==> config.mk <==
export PLATFORM = ihp-sg13g2
export DESIGN_NAME = xor_frame_checksum
export DESIGN_NICKNAME = d
export VERILOG_FILES = /design/src/rtl/xor_pkg.sv /design/src/rtl/nand_xor_vec.sv /design/src/rtl/xor_frame_checksum.sv
export SDC_FILE = /design/constraint.sdc
export NUM_CORES = 1
export LEC_CHECK = 0
export ABC_AREA = 1
export BUFFER_PORTS_ARGS = -buffer_cell sg13g2_buf_2
export CAP_MARGIN = 10
export CORE_ASPECT_RATIO = 1.4
export CORE_MARGIN = 20
export CORE_UTILIZATION = 35
export DETAILED_ROUTE_END_ITERATION = 8
export GPL_TIMING_DRIVEN = 0
export SLEW_MARGIN = 15
export SYNTH_ARGS = -nofsm -noshare
export SYNTH_HDL_FRONTEND = slang
export SYNTH_SLANG_ARGS = --single-unit
export TNS_END_PERCENT = 20
==> constraint.sdc <==
create_clock -name clk -period 0.9 [get_ports clk]
set_input_delay 0.225 -clock clk [delete_from_list [all_inputs] [get_ports clk]]
set_output_delay 0.225 -clock clk [all_outputs]
set_load 0.1 [all_outputs]
==> src/rtl/xor_pkg.sv <==
// xor_pkg: shared state encoding and length-width helper for the XOR frame checksum
package xor_pkg;
  typedef enum logic [1:0] {IDLE, ACCUM, HOLD} state_e;
  function automatic int len_width(input int max_len);
    return $clog2(max_len + 1);
  endfunction
endpackage

==> src/rtl/nand_xor_vec.sv <==
// nand_xor_vec: bitwise a^b, each bit the classic four-NAND XOR cell
module nand_xor_vec #(
  parameter int WIDTH = 8
) (
  input  logic [WIDTH-1:0] a,
  input  logic [WIDTH-1:0] b,
  output logic [WIDTH-1:0] y
);
  for (genvar g = 0; g < WIDTH; g++) begin : g_cell
    logic n1, n2, n3;
    assign n1 = ~(a[g] & b[g]);
    assign n2 = ~(a[g] & n1);
    assign n3 = ~(b[g] & n1);
    assign y[g] = ~(n2 & n3);
  end
endmodule

==> src/rtl/xor_frame_checksum.sv <==
// xor_frame_checksum: folds a valid/ready word stream into a per-frame XOR checksum
module xor_frame_checksum
  import xor_pkg::*;
#(
  parameter int WIDTH   = 8,
  parameter int MAX_LEN = 16,
  parameter int LEN_W   = len_width(MAX_LEN)
) (
  input  logic             clk,
  input  logic             rst,
  input  logic             in_valid,
  output logic             in_ready,
  input  logic [WIDTH-1:0] in_data,
  input  logic             in_last,
  input  logic             chk_en,
  output logic             out_valid,
  input  logic             out_ready,
  output logic [WIDTH-1:0] out_sum,
  output logic             out_parity,
  output logic [LEN_W-1:0] out_len,
  output logic             out_err
);
  state_e           state_q, state_d;
  logic [WIDTH-1:0] acc_q, acc_d, nxt_acc;
  logic [LEN_W-1:0] len_q, len_d;
  logic             ovr_q, ovr_d, chk_q, chk_d;
  logic             beat, hold;

  nand_xor_vec #(.WIDTH(WIDTH)) u_xor (.a(acc_q), .b(in_data), .y(nxt_acc));

  assign hold     = state_q == HOLD;
  assign in_ready = !hold;
  assign beat     = in_valid & in_ready;

  always_comb begin
    state_d = state_q;
    acc_d   = acc_q;
    len_d   = len_q;
    ovr_d   = ovr_q;
    chk_d   = chk_q;
    case (state_q)
      IDLE: if (beat) begin
        acc_d   = in_data;
        len_d   = LEN_W'(1);
        chk_d   = chk_en;
        state_d = in_last ? HOLD : ACCUM;
      end
      ACCUM: if (beat) begin
        acc_d   = nxt_acc;
        len_d   = (len_q < LEN_W'(MAX_LEN)) ? len_q + LEN_W'(1) : len_q;
        ovr_d   = ovr_q | (len_q >= LEN_W'(MAX_LEN));
        state_d = in_last ? HOLD : ACCUM;
      end
      HOLD: if (out_ready) begin
        state_d = IDLE;
        acc_d   = '0;
        len_d   = '0;
        ovr_d   = 1'b0;
      end
      default: state_d = IDLE;
    endcase
  end

  always_ff @(posedge clk) begin
    if (rst) begin
      state_q <= IDLE;
      acc_q   <= '0;
      len_q   <= '0;
      ovr_q   <= 1'b0;
      chk_q   <= 1'b0;
    end else begin
      state_q <= state_d;
      acc_q   <= acc_d;
      len_q   <= len_d;
      ovr_q   <= ovr_d;
      chk_q   <= chk_d;
    end
  end

  assign out_valid  = hold;
  assign out_sum    = hold ? acc_q : '0;
  assign out_parity = hold & (^acc_q);
  assign out_len    = hold ? len_q : '0;
  assign out_err    = hold & ((chk_q & (acc_q != '0)) | ovr_q);
endmodule

==> metrics, run 1 <==
clk_skew=0.00394 ns; horizontal extent of the die=106 microns; vertical extent of the die=133 microns; Clock Sink Count=17; uppermost metal layer occupied by signal nets=Metal4; worst setup slack before clock tree synthesis=-0.399 ns; Layout Area Growth over Synthesis=52.3%; CP Buf/Inv Count=4; max-slew headroom at the worst pin=0.915; Unique masters post-synth=20; required time worst endpoint=0.67 ns; footprint of the multi-input gates=1140 sq um; sequential cell area fraction in the yosys report=0.388; clock tree from TritonCTS=done; worst min-delay path class=in -> reg; Core Rows=23; global-route total usage across every layer=0.0524; Period minus WS final=1.14 ns; placed insts=230; violation count after the first detailed-route iteration=76; wire length the detailed router placed on Metal2=2850 microns; top cell family by delay on the critical path=buffers and inverters; total wirelength of the detailed-routed design=4950 microns; post-detailed-route via-to-cell ratio=5.10; initial core utilization=0.375; DR DRC count=0; nets=261; Metal3 WL=1990 microns; total power divided by cell area=589 nW/um^2; transition time at the pin with the least slew margin=0.214 ns; fraction of final layout cells sized beyond drive strength 1=0.343; count of input and output buffers=30; maximum number of pins on one net before global-route repair=9; Max Clock Freq=0.874 GHz; ordered list of cells on the worst path=inv_4, nor2_2, buf_2, buf_8, nand2_2, nor2_2, buf_8; clock network latency to the later pin of the worst-skew pair=0.19 ns; total of flip-flops plus latches after synthesis=17; synth warn=1; worst reg2reg setup slack=-0.11 ns; cell area after synthesis=2140 sq um; Total Power Consumption=1.93 mW; unrepaired setup endpoints after global routing=true; PnR worst setup slack=-0.245 ns; sum of net half-perimeters after detailed placement=3730 microns; Reg clk slew, reported paths=0.04 ns; most frequent cells in the layout=sg13g2_nor2_1, sg13g2_inv_1, sg13g2_buf_8; Worst setup EP type=primary output; total die area=14,100 sq um; MaxCap Viol Count=0; detailed-route via count=1,264; tap cell count=0; IR drop worst, VDD=4330 uV; vias in the first global route=1,261; first-pass GRT wire length=7890 microns; number of failing hold endpoints at the final stage=0; signal arrival time at the worst endpoint=0.92 ns; Final setup violation count=28; H-tree depth reported by CTS=2; CTS root buffer=sg13g2_buf_4; clock tree buffer depth=2; violated checks=negative setup slack; WL Metal4=108 microns; Critical Path Source Type=register; Final Instance Count excl. Fillers=248; n_diodes=0; Period Utilization, post-route=1.27; remaining global-route overflow=0; number of pins exceeding their max-slew limit in the final report=0; post-synthesis instance total=178; Routability Congestion=0.477; Worst Path Max Fanout=3; Storage cell area=851 sq um; routed length per placed instance=20.0 microns; boundary pin count=31; count of nets left with antenna violations after detail routing=0; setup TNS=-4.25 ns; post-synthesis average cell area=12.0 sq um; iteration count of the initial detailed-routing pass=4; worst stage delay on the critical path=0.20 ns; final-layout fill cell count=339; TritonCTS Buffers=5; run status=complete, but fails checks; initial antenna violation count=0; Leakage=176 nW; leading cell type in the layout, fill and taps excluded=sg13g2_nor2_1; Floorplan Core Area=5720 sq um; highest-delay cell along the critical path=sg13g2_dfrbpq_2; worst setup path category=reg -> out; max-fanout violation count=0
==> stage by stage <==
stage	hold WS (ns)	utilization	area [sq um]
global placement	0.279	0.464	2650
detailed placement	0.282	0.472	2700
floorplan	0.264	-	2380
global route	0.179	0.571	3270
CTS	0.175	0.547	3130
finish	0.179	0.571	3270
==> routing by layer <==
layer | vias up | global-route usage
Metal1 | 700 | -
Metal2 | 546 | 0.147
Metal3 | 18 | 0.0715
Metal4 | 0 | 0
Metal5 | - | 0
==> area by class of cell <==
cell class                 instances  area share
tie                               17      0.0378
clock buffer                       5      0.0222
clock inverter                     3     0.00500
sequential                        17       0.261
buffer                             5      0.0378
inverter                          29      0.0544
timing repair buffer              46       0.233
multi-input combinational        126       0.349
==> worst paths after layout <==
check | start | endpoint | depth (start not counted)
max reg2reg | state_q[0] | len_q[1] | 7
min | rst | len_q[0] | 2
max | state_q[1] | out_parity | 7
min reg2reg | ovr_q | ovr_q | 2
==> synthesized netlist by cell type <==
library cell / n / share of area
sg13g2_nand2_2: 5 / 0.025
sg13g2_buf_2: 3 / 0.013
sg13g2_nor3_1: 5 / 0.021
sg13g2_nand2b_1: 1 / 0.0042
sg13g2_buf_1: 1 / 0.0034
sg13g2_nor2_1: 47 / 0.16
sg13g2_nand2_1: 15 / 0.051
sg13g2_inv_4: 1 / 0.0051
sg13g2_nor2b_1: 3 / 0.013
sg13g2_nand4_1: 2 / 0.010
sg13g2_a22oi_1: 1 / 0.0051
sg13g2_inv_1: 25 / 0.063
sg13g2_nand3_1: 13 / 0.055
sg13g2_inv_2: 3 / 0.010
sg13g2_xnor2_1: 6 / 0.041
sg13g2_tiehi: 1 / 0.0034
sg13g2_o21ai_1: 16 / 0.068
sg13g2_dfrbpq_1: 17 / 0.39
sg13g2_a21oi_1: 12 / 0.051
sg13g2_buf_8: 1 / 0.011
==> logic make-up (layout without fill, tap and decap cells) <==
kind of cell,count (synthesis),after routing,synth area share
xor+xnor,6,6,0.0406
simple gates,91,91,0.338
buf+inv,34,88,0.106
other cells,1,17,0.00338
compound gates,29,29,0.124
flops,17,17,0.388
==> report_power, final <==
group / switching, mW / total (mW) / internal, mW
sequential: 0.0254 / 1.10 / 1.08
combinational: 0.233 / 0.412 / 0.179
clock: 0.196 / 0.411 / 0.214
total: 0.455 / 1.93 / 1.47
==> state kept, by name, indices dropped and copies added, names as in the netlist <==
| name | cells |
|---|---|
| acc_q | 8 |
| len_q | 5 |
| state_q | 2 |
| chk_q | 1 |
| ovr_q | 1 |
==> what timing repair did <==
item,4_1_cts,5_1_grt
endpoints found under the hold margin,0,0
pin swaps,12,10
gates resized for setup,46,16
setup endpoints to repair,30,32
setup buffers,7,3
hold buffers,0,0
(Power assumes the default switching activity.)
==> run 2: changes to the inputs <==
--- a/config.mk
+++ b/config.mk
@@ -9,10 +9,11 @@
 export BUFFER_PORTS_ARGS = -buffer_cell sg13g2_buf_2
 export CAP_MARGIN = 10
 export CORE_ASPECT_RATIO = 1.4
-export CORE_MARGIN = 20
+export CORE_MARGIN = 24
 export CORE_UTILIZATION = 35
 export DETAILED_ROUTE_END_ITERATION = 8
 export GPL_TIMING_DRIVEN = 0
+export PLACE_DENSITY = 0.59
 export SLEW_MARGIN = 15
 export SYNTH_ARGS = -nofsm -noshare
 export SYNTH_HDL_FRONTEND = slang
==> run 2 against run 1 <==
Net effect: utilization up 2.0 points; critical path type unchanged; routed wire length grew 9.5%; clock-buffer cell count stayed put; the flow still finishes with violations (negative setup slack); power increased by 1.8%; worst setup slack better by 0.0087 ns; first-iteration DRC count is 28% higher.
==> metrics, run 2 (synthesis gave the netlist of run 1 again) <==
Max Clock Freq=0.880 GHz (was 0.874 GHz); first-pass GRT wire length=8320 microns (was 7890 microns); violation count after the first detailed-route iteration=97 (was 76); Period minus WS final=1.14 ns (about the same); Total Power Consumption=1.96 mW (was 1.93 mW); WL Metal4=189 microns (was 108 microns); setup TNS=-4.61 ns (was -4.25 ns); IR drop worst, VDD=5510 uV (was 4330 uV); count of nets left with antenna violations after detail routing=0 (unchanged); DR DRC count=0 (unchanged); run status=complete, but fails checks (unchanged); routed length per placed instance=21.1 microns (was 20.0 microns); initial antenna violation count=0 (unchanged); worst setup path category=reg -> out (unchanged); total wirelength of the detailed-routed design=5420 microns (was 4950 microns); largest registers ranked by flip-flop count=acc_q (8), len_q (5), state_q (2) (unchanged); transition time at the pin with the least slew margin=0.178 ns (was 0.214 ns); Core Rows=23 (unchanged); Reg clk slew, reported paths=0.04 ns (about the same); clock tree from TritonCTS=done (unchanged); worst min-delay path class=in -> reg (unchanged); total die area=16,100 sq um (was 14,100 sq um); maximum number of pins on one net before global-route repair=9 (unchanged); hold-critical path endpoint=len_q[0] (unchanged); post-layout instance area=3380 sq um (was 3270 sq um); fraction of final layout cells sized beyond drive strength 1=0.350 (was 0.343); Final Instance Count excl. Fillers=257 (was 248); sum of net half-perimeters after detailed placement=3950 microns (was 3730 microns); Floorplan Core Area=5720 sq um (unchanged); clk_skew=0.00313 ns (was 0.00394 ns); H-tree depth reported by CTS=2 (unchanged); boundary pin count=31 (unchanged); max-fanout violation count=0 (unchanged); Clock Sink Count=17 (unchanged); signal arrival time at the worst endpoint=0.91 ns (was 0.92 ns); worst reg2reg setup slack=-0.17 ns (was -0.11 ns); initial core utilization=0.375 (unchanged); top cell family by delay on the critical path=XOR/XNOR gates (was buffers and inverters); post-detailed-route via-to-cell ratio=5.19 (was 5.10); PnR worst setup slack=-0.236 ns (was -0.245 ns); worst stage delay on the critical path=0.20 ns (about the same); Critical Path Source Type=register (unchanged); nets=270 (was 261); total placed instance area=2700 sq um (unchanged); tap cell count=0 (unchanged); sw power=0.471 mW (was 0.455 mW); count of input and output buffers=30 (unchanged); remaining global-route overflow=0 (unchanged); violated checks=negative setup slack (unchanged); vertical extent of the die=141 microns (was 133 microns); clock network latency to the later pin of the worst-skew pair=0.19 ns (about the same); global-route total usage across every layer=0.0486 (was 0.0524); clock tree buffer depth=2 (unchanged); worst min-delay path startpoint=rst (unchanged); wire length the detailed router placed on Metal2=3150 microns (was 2850 microns); cell depth of the worst min-delay path=2 (unchanged); Routability Congestion=0.476 (was 0.477); Final setup violation count=30 (was 28); Period Utilization, post-route=1.26 (was 1.27); Leakage=171 nW (was 176 nW); CP Buf/Inv Count=1 (was 4); Metal3 WL=2080 microns (was 1990 microns); number of pins exceeding their max-slew limit in the final report=0 (unchanged); max-slew headroom at the worst pin=0.929 (was 0.915); most frequent cell on the critical path=sg13g2_xnor2_1; ordered list of cells on the worst path=xnor2_1, xnor2_1, nand2_1, nand2_2, nor2_2, buf_8 (was inv_4, nor2_2, buf_2, buf_8, nand2_2, nor2_2, buf_8); leading cell type in the layout, fill and taps excluded=sg13g2_nor2_1 (unchanged); highest-delay cell along the critical path=sg13g2_dfrbpq_2 (unchanged); startpoint of the lowest-slack register-to-register path=state_q[1] (was state_q[0]); cell internal power dissipation=1.49 mW (was 1.47 mW); worst setup slack before clock tree synthesis=-0.419 ns (was -0.399 ns); TritonCTS Buffers=5 (unchanged); CTS root buffer=sg13g2_buf_4 (unchanged); n_diodes=0 (unchanged); iteration count of the initial detailed-routing pass=4 (unchanged); flip-flop count of the largest register after layout=8 (unchanged); vias in the first global route=1,291 (was 1,261); FF-to-FF End=acc_q[3] (was len_q[1]); number of failing hold endpoints at the final stage=0 (unchanged); unrepaired setup endpoints after global routing=true (unchanged); logic depth of the worst register-to-register path=10 (was 7); horizontal extent of the die=114 microns (was 106 microns); placed insts=230 (unchanged); Layout Area Growth over Synthesis=57.5% (was 52.3%); hold buffer count at cts=0 (unchanged); relative contribution of sequential cells to total power=0.562 (was 0.573); switching part of the total=0.241 (was 0.236); required time worst endpoint=0.67 ns (about the same); portion of total power attributed to combinational logic=0.226 (was 0.214); detailed-route via count=1,334 (was 1,264); most frequent cells in the layout=sg13g2_nor2_1, sg13g2_inv_1, sg13g2_buf_8 (unchanged); Worst setup EP type=primary output (unchanged); MaxCap Viol Count=0 (unchanged); Worst Path Max Fanout=4 (was 3); total power divided by cell area=580 nW/um^2 (was 589 nW/um^2); power share of the clock group=0.212 (was 0.213); Reg with most FFs=acc_q (unchanged)
## run 2: cell types whose count changed in the layout (fill, tap and decap cells not counted), sizes merged
cell and delta:
buf +9
## run 2: layout make-up
type / instances / area (sq um)
buffer: 4 / 99.8
clock buffer: 5 / 72.6
clock inverter: 3 / 16.3
fill: 323 / 2340
inverter: 29 / 180
multi-input combinational: 126 / 1150
sequential: 17 / 849
tie: 17 / 123
timing repair buffer: 56 / 885
## run 2: routing by layer
metal,vias to the layer above,track usage,part of all wire
Metal5,-,0,0
Metal3,36,0.0683,0.38
Metal2,584,0.133,0.58
Metal4,0,0,0.035
Metal1,714,-,-
## run 2: worst max path at each step
stage	start	endpoint	slack, ns	cells after the start
floorplan	state_q[1]	out_parity	-0.19	5
global placement	acc_q[0]	out_parity	-0.16	6
detailed placement	state_q[1]	out_sum[3]	-0.42	7
CTS	acc_q[1]	out_parity	-0.24	6
global route	acc_q[7]	out_parity	-0.31	6
finish	acc_q[0]	out_parity	-0.24	6
## run 2: power by group through the flow
stage                     sequential (mW)  combinational, mW  clock (mW)
after floorplan                      1.10              0.255           0
after global placement               1.11              0.329           0
after detailed placement             1.11              0.338           0
after CTS                            1.10              0.434       0.420
after global routing                 1.10              0.483       0.450
final                                1.10              0.443       0.415
## run 2: metrics by stage
stage,hold WS [ns],utilization
2_1_floorplan,0.264,-
3_3_place_gp,0.281,0.464
3_5_place_dp,0.281,0.472
4_1_cts,0.178,0.585
5_1_grt,0.180,0.591
6_report,0.180,0.591
## run 2: repair_timing
action / 4_1_cts / 5_1_grt
resized for setup: 65 / 5
setup buffers: 14 / 6
pin swaps: 18 / 8
endpoints found under the setup margin: 30 / 32
## run 2: worst register-to-register path, stage delays in order (launching register included)
cell	delay [ns]
sg13g2_dfrbpq_2	0.20
sg13g2_inv_4	0.03
sg13g2_buf_1	0.07
sg13g2_buf_1	0.08
sg13g2_nand2_2	0.05
sg13g2_nand2_2	0.13
sg13g2_buf_8	0.12
sg13g2_buf_16	0.08
sg13g2_o21ai_1	0.09
sg13g2_nor2_1	0.05
sg13g2_nor2_1	0.05
